## src/rtl/decoder_nx2n_scan_if.sv

```systemverilog
// decoder_nx2n_scan_if: control and decode bus between a sequencer driver and the decoder
interface decoder_nx2n_scan_if #(
    parameter int SEL_W = 3
) ();
    logic en;
    logic mode;
    logic load;
    logic [SEL_W-1:0] sel;
    logic [2**SEL_W-1:0] out;
    logic [SEL_W-1:0] idx;
    logic wrap;
    modport master (output en, mode, load, sel, input out, idx, wrap);
    modport slave (input en, mode, load, sel, output out, idx, wrap);
endinterface

```

## src/rtl/decoder_nx2n_scan.sv

```systemverilog
// decoder_nx2n_scan: registered N-to-2^N one-hot decoder with direct index and timed scan modes
module decoder_nx2n_scan #(
    parameter int SEL_W = 3,
    parameter int DWELL = 4,
    parameter bit ACTIVE_LOW = 1'b0
) (
    input logic clk,
    input logic rst,
    decoder_nx2n_scan_if.slave bus
);
    localparam int OUT_W = 2 ** SEL_W;
    localparam int DW = DWELL > 1 ? $clog2(DWELL) : 1;
    localparam logic [DW-1:0] LAST = DW'(DWELL - 1);
    typedef enum logic [1:0] {IDLE, DIRECT, SCAN} state_t;
    state_t state, state_n;
    logic [DW-1:0] dwell, dwell_n;
    logic [SEL_W-1:0] idx, idx_n;
    logic [OUT_W-1:0] out, out_n;
    logic wrap, wrap_n, step, adv;
    always_comb begin
        state_n = !bus.en ? IDLE : bus.mode ? SCAN : DIRECT;
        step = state == SCAN && state_n == SCAN && !bus.load;
        adv = step && dwell == LAST;
        idx_n = state_n == IDLE ? idx
              : bus.load ? bus.sel
              : (state_n == SCAN && state == IDLE) ? '0
              : adv ? idx + 1'b1
              : idx;
        dwell_n = step && !adv ? dwell + 1'b1 : '0;
        wrap_n = adv && &idx;
        // out is computed from the next index so it lands on the same edge as idx
        out_n = state_n == IDLE ? {OUT_W{ACTIVE_LOW}} : (OUT_W'(1) << idx_n) ^ {OUT_W{ACTIVE_LOW}};
    end
    always_ff @(posedge clk or posedge rst) begin
        if (rst) begin
            state <= IDLE;
            idx <= '0;
            dwell <= '0;
            wrap <= 1'b0;
            out <= {OUT_W{ACTIVE_LOW}};
        end else begin
            state <= state_n;
            idx <= idx_n;
            dwell <= dwell_n;
            wrap <= wrap_n;
            out <= out_n;
        end
    end
    assign bus.out = out;
    assign bus.idx = idx;
    assign bus.wrap = wrap;
endmodule

```

## src/flat_wrapper.sv

```systemverilog
// flat-port wrapper written by rule: the top's interface ports become plain ports
module decoder_nx2n_scan_flat 
#(
    parameter int SEL_W = 3,
    parameter int DWELL = 4,
    parameter bit ACTIVE_LOW = 1'b0
)
  (clk, rst, bus_en, bus_mode, bus_load, bus_sel, bus_out, bus_idx, bus_wrap);
  decoder_nx2n_scan_if #(.SEL_W(SEL_W)) bus_i ();
  input logic clk;
  input logic rst;
  input wire logic [$bits(bus_i.en)-1:0] bus_en;
  input wire logic [$bits(bus_i.mode)-1:0] bus_mode;
  input wire logic [$bits(bus_i.load)-1:0] bus_load;
  input wire logic [$bits(bus_i.sel)-1:0] bus_sel;
  output wire logic [$bits(bus_i.out)-1:0] bus_out;
  output wire logic [$bits(bus_i.idx)-1:0] bus_idx;
  output wire logic [$bits(bus_i.wrap)-1:0] bus_wrap;
  assign bus_i.en = bus_en;
  assign bus_i.mode = bus_mode;
  assign bus_i.load = bus_load;
  assign bus_i.sel = bus_sel;
  assign bus_out = bus_i.out;
  assign bus_idx = bus_i.idx;
  assign bus_wrap = bus_i.wrap;
  decoder_nx2n_scan #(.SEL_W(SEL_W), .DWELL(DWELL), .ACTIVE_LOW(ACTIVE_LOW)) u_core (.clk(clk), .rst(rst), .bus(bus_i));
endmodule
```

## config.mk

```make
export PLATFORM = asap7
export DESIGN_NAME = decoder_nx2n_scan_flat
export DESIGN_NICKNAME = d
export VERILOG_FILES = /design/src/rtl/decoder_nx2n_scan_if.sv /design/src/rtl/decoder_nx2n_scan.sv /design/src/flat_wrapper.sv
export SDC_FILE = /design/constraint.sdc
export NUM_CORES = 1
export LEC_CHECK = 0
export BUFFER_PORTS_ARGS = -buffer_cell BUFx4_ASAP7_75t_R
export CORE_MARGIN = 1
export CORE_UTILIZATION = 45
export CORNER = TC
export CTS_CLUSTER_DIAMETER = 25
export DETAILED_ROUTE_END_ITERATION = 8
export PLACE_DENSITY = 0.7
export SYNTH_ARGS = -nofsm -noshare
export SYNTH_HDL_FRONTEND = slang
export SYNTH_SLANG_ARGS = --single-unit
```

## constraint.sdc

```tcl
# times in ps, capacitances in fF
create_clock -name clk -period 325 [get_ports clk]
set_input_delay 32.5 -clock clk [delete_from_list [all_inputs] [get_ports clk]]
set_output_delay 32.5 -clock clk [all_outputs]
set_load 2 [all_outputs]
```

# ---- After elaboration in Yosys (flattened, before gate mapping)
# Cells that the tools add are included.
dict set report word_totals {
  ff_bits 16
  output_inout_bits 12
}
dict set report classes {
  addsub 2
  eq_ne 3
  shifts 1
  muxes 8
  n_reduce_logical 11
}
# cell n
set op_table {}
lappend op_table {{$mux W3} 4}
lappend op_table {{$mux W8} 1}
lappend op_table {{$shl A1 B3 Y8 const A} 1}
lappend op_table {{$eq A2 B2 Y1 const B} 3}
lappend op_table {{$logic_and A1 B1 Y1} 6}
lappend op_table {{$mux W2} 3}
lappend op_table {{$logic_not A2 Y1} 2}
lappend op_table {{$add A3 B1 Y3 const B} 1}
lappend op_table {{$reduce_and A3 Y1} 1}
lappend op_table {{$add A2 B1 Y2 const B} 1}
lappend op_table {{$logic_not A1 Y1} 2}

# ---- Longest topological paths before layout
# Gate-level depths: netlist (run 1).
dict set report logic_depth {
  ltp_word 12
  depth_mapped 7
}

# ---- Worst setup path after synthesis (run 1)
# No wires, ideal clock.
dict set report synth_timing {
  path_kind {flip-flop to flip-flop}
  from {register u_core.dwell[0]}
  to {register u_core.out[0] (netlist: u_core.bus.out[0])}
  setup_ps 20.7
  arrival_ps 246.5
  required_time_ps 304.3
  slack_ps 57.8
  stages_incl_launch_ff 6
  period_less_slack_ps 267.2
  path_cell_list {DFFASRHQNx1 OR3x1 OR5x1 XNOR2x1 AOI221x1 AND3x2}
}
dict set report synth_via {
  elab_chain_cells 8
}
# item line_no
set synth_rtl {}
lappend synth_rtl {{start: declaration} decoder_nx2n_scan.sv:16} ;# logic [DW-1:0] dwell, dwell_n;
lappend synth_rtl {{start signal: assignment} decoder_nx2n_scan.sv:44} ;# dwell <= dwell_n;
lappend synth_rtl {{$eq A2 B2 Y1} decoder_nx2n_scan.sv:23} ;# adv = step && dwell == LAST;
lappend synth_rtl {{$logic_and A1 B1 Y1} decoder_nx2n_scan.sv:23}
lappend synth_rtl {{$mux W3} decoder_nx2n_scan.sv:27} ;# : adv ? idx + 1'b1
lappend synth_rtl {{$mux W3} decoder_nx2n_scan.sv:26} ;# : (state_n == SCAN && state == IDLE) ? '0
lappend synth_rtl {{$mux W3} decoder_nx2n_scan.sv:25} ;# : bus.load ? bus.sel
lappend synth_rtl {{$mux W3} decoder_nx2n_scan.sv:24} ;# idx_n = state_n == IDLE ? idx
lappend synth_rtl {{$shl A1 B3 Y8} decoder_nx2n_scan.sv:32} ;# out_n = state_n == IDLE ? {OUT_W{ACTIVE_LOW}} : (OUT_W'(1) << idx_n) ^ {OUT_W{ACTIVE_LOW}};
lappend synth_rtl {{$mux W8} decoder_nx2n_scan.sv:32}
lappend synth_rtl {{named net u_core.out_n[0]} decoder_nx2n_scan.sv:18} ;# logic [OUT_W-1:0] out, out_n;
lappend synth_rtl {{end signal: assignment} decoder_nx2n_scan.sv:40} ;# out <= {OUT_W{ACTIVE_LOW}};
lappend synth_rtl {{end signal: assignment} decoder_nx2n_scan.sv:46} ;# out <= out_n;
lappend synth_rtl {{end: declaration} decoder_nx2n_scan.sv:18}
# The timed path passes the listed nets, and every way through them passes these cells.

# ---- Worst setup path in the final report (run 1)
dict set report layout_timing {
  from {register u_core.dwell[0]}
  to {register u_core.out[2] (netlist: u_core.bus.out[2])}
}
# The elaborated chain is that of the path after synthesis.

==> metrics.yaml, run 1 <==
run_status:
  status: "complete, no violations"
setup_path:
  worstPathArrival_ps: 309
  r2r_start: "u_core.dwell[0]$_DFF_PP0_"
  worst_setup_path_start_kind: "flip-flop"
  rr_worst_depth: 5
  end_kind: "flip-flop"
  cp-startpoint: "u_core.dwell[0]$_DFF_PP0_"
  critical_path_class: "reg2reg"
  path_max_fanout: 5
  critical_path_required_ps: 351
synth:
  yosys.cell_types.count: 27
  synth-adder-area-share_pct: 0
  synthSimpleGateAreaFrac_pct: 18.8
  synth_area_um2: 11.1
  syn_avg_cell_area_um2: 0.161
  ys.warnings.count: 1
  ys_ff_latch: 16
  yosys.area_share.xor_xnor_pct: 4.46
  synth_cells: 69
  synth_compound_area_share_pct: 12.5
  synth_comb_area_leader: "simple AND/OR/NAND/NOR gates"
  ys_seq_area_share_pct: 54.6
sta:
  timing.final.ws_setup_ps: 41.6
  rsz0062_at_grt: "no"
  fin_crit_ps: 283
  worst_hold_slack_ps: 5.22
  fin_crit_sh_pct: 87.2
  hold_viol: 0
  max_slew_margin_pct: 59.9
  fin_setup_tns_ps: 0
  clock_skew_ps: 3.00
  maxSlewViolCount: 0
  setup_viol: 0
  fmax_mhz: 3530
  worst_pin_slew_ps: 128
drt:
  wl_m2_um: 58
  drt-vias-per-instance: 5.08
  drt_iter0_markers: 21
  dr_total_vias: 716
  antenna_left: 0
  wirelength_um: 179
  m3_length_um: 95
  wl_per_cell_um: 1.27
  firstDrtPassIters: 2
  drc: 0
  route.m4.wl_um: 17
global_route:
  grt_first_pass_wirelength_um: 304
  gr-total-overflow: 0
  grt_pass1_vias: 735
  grt_max_degree: 17
  grtUsageTotal_pct: 4.99
placement:
  hpwl_um: 153
  post_dp_cell_area_um2: 14.6
  dp_slack_ps: 46.3
  placed_cells: 138
  io_buffers: 19
  place_congestion: 0.472
clocking:
  cts_made_buffers: 3
  clock_latency_ps: 42
  hold_buffers: 0
  path_clk_slew_ps: 26
  clockBufferDepth: 2
  cts_sinks: 16
  ctsResizeCount: 0
  ctsRootBufferMaster: "BUFx2"
  cts_tree: "done"
  postCtsSetupRepairBufs: 0
  htree_levels: 1
final_layout:
  syn_to_final_growth_pct: 33.5
  multiInputGateArea_um2: 3.97
  final_core_util_pct: 62.1
  postLayoutCellArea_um2: 14.8
  nets: 115
  mostFrequentLayoutCell: "BUFx4"
  finalNonFillerCells: 141
  final_layout_size_suffix_gt1_share_pct: 37.1
  seq_area_um2: 6.07
  num_antenna_cells: 0
  nFillCells: 142
  layout_common_cells: "BUFx4 (19), INVx1 (17), DFFASRHQNx1 (16), TIEHIx1 (16), AND3x2 (5)"
floorplanning:
  fp.dieH_um: 6.97
  die_area_um2: 48.6
  start_util_pct: 46.5
  core-area_um2: 23.9
  num_rows: 18
  ios: 20
  die_w_um: 6.97
hold_path:
  hold_depth: 2
  hp-start: "bus_mode"
  hold_path_class: "in2reg"
power:
  combinationalPowerShare_pct: 27.6
  vdd_ir_drop_max_mv: 2.24
  powerDensity_nw_per_um2: 6470
  clkPwrFrac_pct: 27.0
  power_uw: 95.9
  power.internal_uw: 62.8
  p_sw_uw: 33.1
  p_leak_nw: 9.60
  switching_share_pct: 34.5
  p_seq_share_pct: 45.4
run:
  cap_violations: 0
## cells by family after synthesis
| family | after synthesis |
|---|---|
| AO/OA/AOI/OAI | 10 |
| XOR/XNOR | 3 |
| buffers and inverters | 20 |
| flip-flops | 16 |
| other | 1 |
| AND/OR/NAND/NOR | 19 |
## registers in the layout, summed over array words and instances, names as in the netlist
signal,count
u_core.state,2
u_core.dwell,2
u_core.bus.out,8
u_core.bus.wrap,1
u_core.bus.idx,3
## path summary, 6_finish.rpt
kind | slack (ps) | end
max | 42 | u_core.bus.out[2]$_DFF_PP0_
min | 5 | u_core.state[0]$_DFF_PP0_
max reg2reg | 42 | u_core.bus.out[2]$_DFF_PP0_
min reg2reg | 60 | u_core.bus.idx[2]$_DFF_PP0_
max in group asynchronous | 276 | u_core.bus.out[0]$_DFF_PP0_
min in group asynchronous | 24 | u_core.state[1]$_DFF_PP0_
## per-layer routing
layer	GRT usage (%)	part of all wire, %
M6	0	0
M4	2.55	9.5
M5	2.00	3.9
M2	9.23	32
M3	10.6	53
M7	0	0
## cell usage after synthesis (all sizes together)
| master | count | share of area, % |
|---|---|---|
| AO21 | 1 | 0.79 |
| OA21 | 2 | 1.8 |
| TIEHI | 1 | 0.39 |
| DFFASRHQN | 16 | 55 |
| AND3 | 6 | 5.4 |
| NOR2 | 1 | 0.79 |
| AOI22 | 1 | 1.3 |
| NAND3 | 1 | 2.6 |
| AO221 | 1 | 1.3 |
| OR3 | 2 | 1.6 |
| BUF | 1 | 1.3 |
| OAI22 | 1 | 1.3 |
| AO22 | 1 | 1.2 |
| OR5 | 2 | 2.1 |
| AOI221 | 2 | 3.7 |
| XOR2 | 1 | 1.4 |
| OR4 | 1 | 0.92 |
| AOI21 | 1 | 1.0 |
| AND4 | 3 | 3.0 |
| INV | 19 | 8.0 |
| AND2 | 3 | 2.4 |
| XNOR2 | 2 | 3.0 |
## power by group through the flow
stage / logic, mW / clock network (mW) / registers, mW
2_1_floorplan: 0.0174 / 0 / 0.0445
3_3_place_gp: 0.0263 / 0 / 0.0447
3_5_place_dp: 0.0265 / 0 / 0.0448
4_1_cts: 0.0266 / 0.0263 / 0.0436
5_1_grt: 0.0279 / 0.0280 / 0.0437
6_report: 0.0264 / 0.0259 / 0.0435
## final cells by class
cell class | count | share of cell area [%]
Inverter | 19 | 6.00
Clock buffer | 3 | 1.47
Multi-Input combinational cell | 32 | 26.7
Tie cell | 16 | 4.72
Tap cell | 36 | 7.08
Sequential cell | 16 | 40.9
Timing Repair Buffer | 19 | 13.1
## critical path: stages (launching register included)
cell,delay [ps]
DFFASRHQNx1,73
OR3x1,37
OR5x1,53
XNOR2x1,26
AOI221x1,37
AND3x2,41
Note: power is estimated with default switching activity, not from simulation.
==> run 2: changes to the inputs <==
--- a/config.mk
+++ b/config.mk
@@ -5,13 +5,15 @@
 export SDC_FILE = /design/constraint.sdc
 export NUM_CORES = 1
 export LEC_CHECK = 0
+export ABC_AREA = 1
 export BUFFER_PORTS_ARGS = -buffer_cell BUFx4_ASAP7_75t_R
+export CAP_MARGIN = 10
 export CORE_MARGIN = 1
 export CORE_UTILIZATION = 45
 export CORNER = TC
 export CTS_CLUSTER_DIAMETER = 25
 export DETAILED_ROUTE_END_ITERATION = 8
-export PLACE_DENSITY = 0.7
+export PLACE_DENSITY = 0.68
 export SYNTH_ARGS = -nofsm -noshare
 export SYNTH_HDL_FRONTEND = slang
 export SYNTH_SLANG_ARGS = --single-unit
==> run 2 against run 1 <==
Effect of this change: global-route usage about the same; worst hold slack better by 1.3 ps; worst setup slack better by 28 ps; area after synthesis is 29% higher; final area rose by 22%; critical endpoint is now u_core.bus.out[3]$_DFF_PP0_; largest power group unchanged.
==> metrics.yaml, run 2 <==
setup_path:
  rr_worst_depth: 8  # was 5
  crit_path_max_incr_delay_ps: 78  # was 73 ps
  r2r_start: "u_core.dwell[0]$_DFF_PP0_"  # unchanged
  end_kind: "flip-flop"  # unchanged
  crit_family: "simple AND/OR/NAND/NOR gates"  # unchanged
  critical_path_required_ps: 352  # was 351 ps
  cp_num_buf_inv: 1  # was 0
  cp_slowest_cell: "DFFASRHQNx1"  # unchanged
  rrSetupSlack_ps: 69  # was 42 ps
  critical_path_class: "reg2reg"  # unchanged
  worstPathArrival_ps: 283  # was 309 ps
  rr_endpoint: "u_core.bus.out[3]$_DFF_PP0_"  # was u_core.bus.out[2]$_DFF_PP0_
  path_max_fanout: 6  # was 5
  worst_setup_path_start_kind: "flip-flop"  # unchanged
  path_common_cell: "AOI21x1"
  path_cells: "NOR2x2, INVx2, NOR3x2, AOI21x1, NAND2x1, AOI21x1, NAND2x2, NOR2x1"  # was OR3x1, OR5x1, XNOR2x1, AOI221x1, AND3x2
hold_path:
  holdPathEnd: "u_core.state[0]$_DFF_PP0_"  # unchanged
  hold_depth: 2  # unchanged
  hp-start: "bus_mode"  # unchanged
  hold_path_class: "in2reg"  # unchanged
drt:
  drc: 0  # unchanged
  wl_m2_um: 69  # was 58 µm
  dr_total_vias: 862  # was 716
  antenna_left: 0  # unchanged
  drt-vias-per-instance: 4.87  # was 5.08
  wirelength_um: 211  # was 179 µm
  wl_per_cell_um: 1.19  # was 1.27 µm
  firstDrtPassIters: 2  # unchanged
  drt_iter0_markers: 1  # was 21
  m3_length_um: 111  # was 95 µm
  route.m4.wl_um: 20  # was 17 µm
power:
  vdd_ir_drop_max_mv: 3.60  # was 2.24 mV
  power_uw: 123  # was 95.9 µW
  powerDensity_nw_per_um2: 6780  # was 6470 nW/µm²
  p_leak_nw: 11.4  # was 9.60 nW
clocking:
  clock_latency_ps: 44  # was 42 ps
  cts_tree: "done"  # unchanged
  htree_levels: 1  # unchanged
  postCtsSetupRepairBufs: 0  # unchanged
  clockBufferDepth: 2  # unchanged
  ctsResizeCount: 0  # unchanged
  path_clk_slew_ps: 29  # was 26 ps
  hold_buffers: 0  # unchanged
  cts_made_buffers: 3  # unchanged
  cts_sinks: 16  # unchanged
  ctsRootBufferMaster: "BUFx2"  # unchanged
floorplanning:
  num_rows: 20  # was 18
  die_area_um2: 58.4  # was 48.6 µm²
  ios: 20  # unchanged
  core-area_um2: 30.3  # was 23.9 µm²
  start_util_pct: 47.3  # was 46.5%
  fp.dieH_um: 7.64  # was 6.97 µm
  die_w_um: 7.64  # was 6.97 µm
sta:
  fmax_mhz: 3910  # was 3530 MHz
  fin_setup_tns_ps: 0  # unchanged
  hold_viol: 0  # unchanged
  worst_hold_slack_ps: 6.53  # was 5.22 ps
  fin_crit_sh_pct: 78.7  # was 87.2%
  rsz0062_at_grt: "no"  # unchanged
  clock_skew_ps: 3.41  # was 3.00 ps
  max_slew_margin_pct: 58.0  # was 59.9%
  setup_viol: 0  # unchanged
  worst_pin_slew_ps: 134  # was 128 ps
  fin_crit_ps: 256  # was 283 ps
  maxSlewViolCount: 0  # unchanged
placement:
  place_congestion: 0.475  # was 0.472
  io_buffers: 19  # unchanged
  hpwl_um: 180  # was 153 µm
synth:
  synthTopCellsByArea: "DFFASRHQNx1 (42%), AOI21x1 (8.1%), NOR2x1 (7.9%), INVx1 (6.4%), NAND2x1 (6.1%)"  # was DFFASRHQNx1 (55%), INVx1 (6.7%), AND3x2 (4.6%), AOI221x1 (3.7%), NAND3x2 (2.6%)
  synth_area_um2: 14.3  # was 11.1 µm²
  ys.warnings.count: 1  # unchanged
  ys.flop_type: "DFFASRHQNx1"  # unchanged
  yosys.area.top_type: "DFFASRHQNx1"  # unchanged
  synth_cells: 101  # was 69
  ys_ff_latch: 16  # unchanged
  yosysMostFrequentCell: "INVx1"  # unchanged
  synthTopCellsByCount: "INVx1 (21), DFFASRHQNx1 (16), NOR2x1 (13)"  # was INVx1 (17), DFFASRHQNx1 (16), AND3x2 (5)
  ys_seq_area_share_pct: 42.3  # was 54.6%
  syn_avg_cell_area_um2: 0.142  # was 0.161 µm²
  synth_top_area_share_pct: 42.3  # was 54.6%
  synthArstFlopShare_pct: 100  # unchanged
  yosys.cell_types.count: 19  # was 27
global_route:
  gr-total-overflow: 0  # unchanged
  grt_max_degree: 17  # unchanged
  grt_first_pass_wirelength_um: 367  # was 304 µm
  grtUsageTotal_pct: 4.98  # was 4.99%
  grt_pass1_vias: 861  # was 735
run:
  cap_violations: 0  # unchanged
final_layout:
  mostFrequentLayoutCell: "INVx1"  # was BUFx4
  top_register: "u_core.bus.out"  # unchanged
  layout_common_cells: "INVx1 (21), BUFx4 (19), DFFASRHQNx1 (16), TIEHIx1 (16), NOR2x1 (13)"  # was BUFx4 (19), INVx1 (17), DFFASRHQNx1 (16), TIEHIx1 (16), AND3x2 (5)
  reg.largest.list: "u_core.bus.out: 8 flops, u_core.bus.idx: 3 flops"  # unchanged
  syn_to_final_growth_pct: 26.7  # was 33.5%
  nets: 146  # was 115
  num_antenna_cells: 0  # unchanged
  final_layout_size_suffix_gt1_share_pct: 29.9  # was 37.1%
  final_core_util_pct: 59.9  # was 62.1%
  nFillCells: 177  # was 142
  largest_register_ffs: 8  # unchanged
run_status:
  status: "complete, no violations"  # unchanged
## run 2: cell count changes after synthesis, sizes merged, moves of 5 or more
cell   before  now
AND3        6    1
AOI21       1   10
OAI21       0    7
NAND2       0   16
INV        19   25
NOR2        1   16
## run 2: through the flow
step                      worst slack, ps  cell area (µm²)  std cells
after floorplan                      82.0             15.0        116
after detailed placement             71.9             17.8        173
final                                69.2             18.2        177
after global routing                 61.7             18.2        177
after CTS                            70.1             18.2        177
after global placement               75.5             17.8        173
## run 2: power by group
| part | leakage [nW] | switching, mW | internal [mW] |
|---|---|---|---|
| clock network | 0.443 | 0.0187 | 0.0198 |
| logic | 8.53 | 0.0255 | 0.0142 |
| registers | 2.45 | 0.00335 | 0.0416 |
| total | 11.4 | 0.0475 | 0.0755 |
## run 2: layout make-up
class                   count  area (µm²)  share of cell area [%]
multi-input cells          57        6.71                    36.9
flip-flops and latches     16        6.07                    33.4
repair buffers             19        1.94                    10.7
inverters                  25        1.18                    6.51
well taps                  40        1.17                    6.43
tie cells                  16       0.700                    3.86
clock buffers               4       0.394                    2.17
## run 2: cell families after synthesis
kind of cell | count (synthesis) | synth area share (%)
other | 1 | 0.305
buffers and inverters | 27 | 10.6
AND/OR/NAND/NOR | 40 | 33.0
flip-flops | 16 | 42.3
AO/OA/AOI/OAI | 17 | 13.8
## run 2: per-layer routing
| metal | up-vias | track usage [%] | share of wire (%) |
|---|---|---|---|
| M5 | 0 | 2.53 | 4.3 |
| M4 | 13 | 2.05 | 9.5 |
| M1 | 352 | - | - |
| M7 | - | 0 | 0 |
| M3 | 35 | 10.6 | 53 |
| M6 | 0 | 0 | 0 |
| M2 | 462 | 9.21 | 33 |
## run 2: worst max-delay path by stage
stage,cells past startpoint,start,slack (ps),end
detailed placement,8,u_core.dwell[0]$_DFF_PP0_,72,u_core.bus.out[4]$_DFF_PP0_
floorplan,8,u_core.dwell[0]$_DFF_PP0_,82,u_core.bus.idx[2]$_DFF_PP0_
finish,8,u_core.dwell[0]$_DFF_PP0_,69,u_core.bus.out[3]$_DFF_PP0_
global placement,8,u_core.dwell[0]$_DFF_PP0_,76,u_core.bus.out[7]$_DFF_PP0_
global route,8,u_core.dwell[0]$_DFF_PP0_,62,u_core.bus.out[7]$_DFF_PP0_
CTS,8,u_core.dwell[0]$_DFF_PP0_,70,u_core.bus.out[7]$_DFF_PP0_
==> run 3: changes to the inputs <==
--- a/config.mk
+++ b/config.mk
@@ -5,7 +5,7 @@
 export SDC_FILE = /design/constraint.sdc
 export NUM_CORES = 1
 export LEC_CHECK = 0
-export ABC_AREA = 1
+export ABC_AREA = 0
 export BUFFER_PORTS_ARGS = -buffer_cell BUFx4_ASAP7_75t_R
 export CAP_MARGIN = 10
 export CORE_MARGIN = 1
@@ -13,7 +13,7 @@
 export CORNER = TC
 export CTS_CLUSTER_DIAMETER = 25
 export DETAILED_ROUTE_END_ITERATION = 8
-export PLACE_DENSITY = 0.68
+export PLACE_DENSITY = 0.7
 export SYNTH_ARGS = -nofsm -noshare
 export SYNTH_HDL_FRONTEND = slang
 export SYNTH_SLANG_ARGS = --single-unit
==> constraint.sdc (replaced) <==
# times in ps, capacitances in fF
create_clock -name clk -period 270 [get_ports clk]
set_input_delay 27 -clock clk [delete_from_list [all_inputs] [get_ports clk]]
set_output_delay 27 -clock clk [all_outputs]
set_load 2 [all_outputs]
==> run 3 against run 2 <==
Effect of this change: final cell count decreased by 16%; worst setup slack got worse by 69 ps; clock skew about the same; total power is 6.9% higher; non-clock buffer count increased by 6; highest routed layer unchanged; utilization grew 5.2 points; die area down 17%; sequential share of layout area grew 5.6 points; register-to-register slack worse by 69 ps; largest cell class is now flip-flops and latches; clock-buffer cell count stayed put; combinational power down 15%; largest power group unchanged.
==> metrics.yaml, run 3 (synthesized netlist as in run 1, its figures left out) <==
setup_path:
  cp_num_buf_inv: 0  # was 1
  cp_slowest_cell: "DFFASRHQNx1"  # unchanged
  worstPathArrival_ps: 299  # was 283 ps
  crit_family: "simple AND/OR/NAND/NOR gates"  # unchanged
  crit_path_max_incr_delay_ps: 65  # was 78 ps
  end_kind: "flip-flop"  # unchanged
  critical_path_class: "reg2reg"  # unchanged
  path_cells: "OR3x1, OR4x1, XNOR2x2, AO221x2, AND4x2"  # was NOR2x2, INVx2, NOR3x2, AOI21x1, NAND2x1, AOI21x1, NAND2x2, NOR2x1
  worst_setup_path_start_kind: "flip-flop"  # unchanged
  critical_path_required_ps: 299  # was 352 ps
  path_max_fanout: 5  # was 6
floorplanning:
  fp.dieH_um: 6.97  # was 7.64 µm
  num_rows: 18  # was 20
  die_area_um2: 48.6  # was 58.4 µm²
  die_w_um: 6.97  # was 7.64 µm
  ios: 20  # unchanged
  core-area_um2: 23.9  # was 30.3 µm²
  start_util_pct: 46.5  # was 47.3%
final_layout:
  layout_common_cells: "BUFx4 (19), INVx1 (17), DFFASRHQNx1 (16), TIEHIx1 (16)"  # was INVx1 (21), BUFx4 (19), DFFASRHQNx1 (16), TIEHIx1 (16), NOR2x1 (13)
  final_layout_size_suffix_gt1_share_pct: 42.0  # was 29.9%
  top_register: "u_core.bus.out"  # unchanged
  nFillCells: 132  # was 177
  finalNonFillerCells: 148  # was 177
  num_antenna_cells: 0  # unchanged
  nets: 121  # was 146
  reg.largest.list: "u_core.bus.out: 8 flops, u_core.bus.idx: 3 flops"  # unchanged
  syn_to_final_growth_pct: 39.8  # was 26.7%
  final_core_util_pct: 65.0  # was 59.9%
  postLayoutCellArea_um2: 15.5  # was 18.2 µm²
  largest_register_ffs: 8  # unchanged
  mostFrequentLayoutCell: "BUFx4"  # was INVx1
power:
  power_uw: 132  # was 123 µW
  p_leak_nw: 10.8  # was 11.4 nW
  vdd_ir_drop_max_mv: 4.61  # was 3.60 mV
  powerDensity_nw_per_um2: 8470  # was 6780 nW/µm²
placement:
  dp_slack_ps: 0.206  # was 71.9 ps
  io_buffers: 19  # unchanged
  placed_cells: 142  # was 173
  hpwl_um: 146  # was 180 µm
  post_dp_cell_area_um2: 15.0  # was 17.8 µm²
  place_congestion: 0.493  # was 0.475
drt:
  firstDrtPassIters: 2  # unchanged
  drt_iter0_markers: 4  # was 1
  dr_total_vias: 751  # was 862
  route.m4.wl_um: 12  # was 20 µm
  wl_m2_um: 65  # was 69 µm
  top_layer: "M5"  # unchanged
  wirelength_um: 181  # was 211 µm
  wl_per_cell_um: 1.22  # was 1.19 µm
  drc: 0  # unchanged
  drt-vias-per-instance: 5.07  # was 4.87
  m3_length_um: 94  # was 111 µm
  antenna_left: 0  # unchanged
global_route:
  grt_first_pass_wirelength_um: 314  # was 367 µm
  grtUsageTotal_pct: 4.89  # was 4.98%
  gr-total-overflow: 0  # unchanged
  grt_pass1_vias: 779  # was 861
  grt_max_degree: 17  # unchanged
clocking:
  clock_latency_ps: 43  # was 44 ps
  cts_made_buffers: 3  # unchanged
  path_clk_slew_ps: 29  # about the same
  clockBufferDepth: 2  # unchanged
  ctsRootBufferMaster: "BUFx2"  # unchanged
  cts_tree: "done"  # unchanged
  htree_levels: 1  # unchanged
  cts_sinks: 16  # unchanged
sta:
  clock_skew_ps: 3.41  # about the same
  hold_viol: 0  # unchanged
  fin_crit_sh_pct: 99.7  # was 78.7%
  worst_pin_slew_ps: 129  # was 134 ps
  fin_crit_ps: 269  # was 256 ps
  rsz0062_at_grt: "yes"  # was no
  fin_setup_tns_ps: 0  # unchanged
  worst_hold_slack_ps: 12.8  # was 6.53 ps
  fmax_mhz: 3710  # was 3910 MHz
  setup_viol: 0  # unchanged
  max_slew_margin_pct: 59.7  # was 58.0%
  maxSlewViolCount: 0  # unchanged
  timing.final.ws_setup_ps: 0.700  # was 69.2 ps
run:
  cap_violations: 0  # unchanged
run_status:
  status: "complete, no violations"  # unchanged
hold_path:
  hold_path_class: "in2reg"  # unchanged
## run 3: where the power goes
part           internal (mW)  switching [mW]  leakage [nW]
Clock                 0.0238          0.0219         0.443
Sequential            0.0498         0.00243          2.45
Combinational         0.0155          0.0181          7.90
## run 3: metal layers
layer,global-route usage (%),vias to the layer above
M5,1.65,0
M2,9.26,410
M4,2.04,10
M3,10.8,36
M6,0,0
M1,-,295
M7,0,-
## run 3: worst reg2reg max path, stage by stage (launching register included)
cell and delay [ps]:
DFFASRHQNx1 65, OR3x1 36, OR4x1 46, XNOR2x2 34
AO221x2 36, AND4x2 37
## run 3: layout make-up
cell class / count / area [µm²] / share of cell area, %
Sequential cell: 16 / 6.07 / 39.1
Multi-Input combinational cell: 32 / 3.98 / 25.6
Timing Repair Buffer: 25 / 2.45 / 15.8
Tap cell: 36 / 1.05 / 6.76
Inverter: 19 / 0.889 / 5.73
Tie cell: 16 / 0.700 / 4.51
Clock buffer: 4 / 0.394 / 2.54
## run 3: path summary, 6_finish.rpt
kind	from	endpoint	slack [ps]	depth (start not counted)
hold reg to reg	u_core.bus.idx[2]$_DFF_PP0_	u_core.bus.idx[2]$_DFF_PP0_	62	1
setup / recovery	u_core.bus.idx[0]$_DFF_PP0_	u_core.bus.out[6]$_DFF_PP0_	0.7	5
setup reg to reg	u_core.bus.idx[0]$_DFF_PP0_	u_core.bus.out[6]$_DFF_PP0_	0.7	5
max in group asynchronous	rst	u_core.bus.out[1]$_DFF_PP0_	228	2
hold / removal	bus_en	u_core.bus.out[6]$_DFF_PP0_	13	2
min in group asynchronous	rst	u_core.bus.out[6]$_DFF_PP0_	17	2
## run 3: what timing repair did
action                                  CTS  global route
endpoints found under the setup margin    2             7
resized for setup                         0             1
setup buffers                             0             1
pin swaps                                 3            10
hold buffers                              1             0
hold endpoints to repair                  1             0
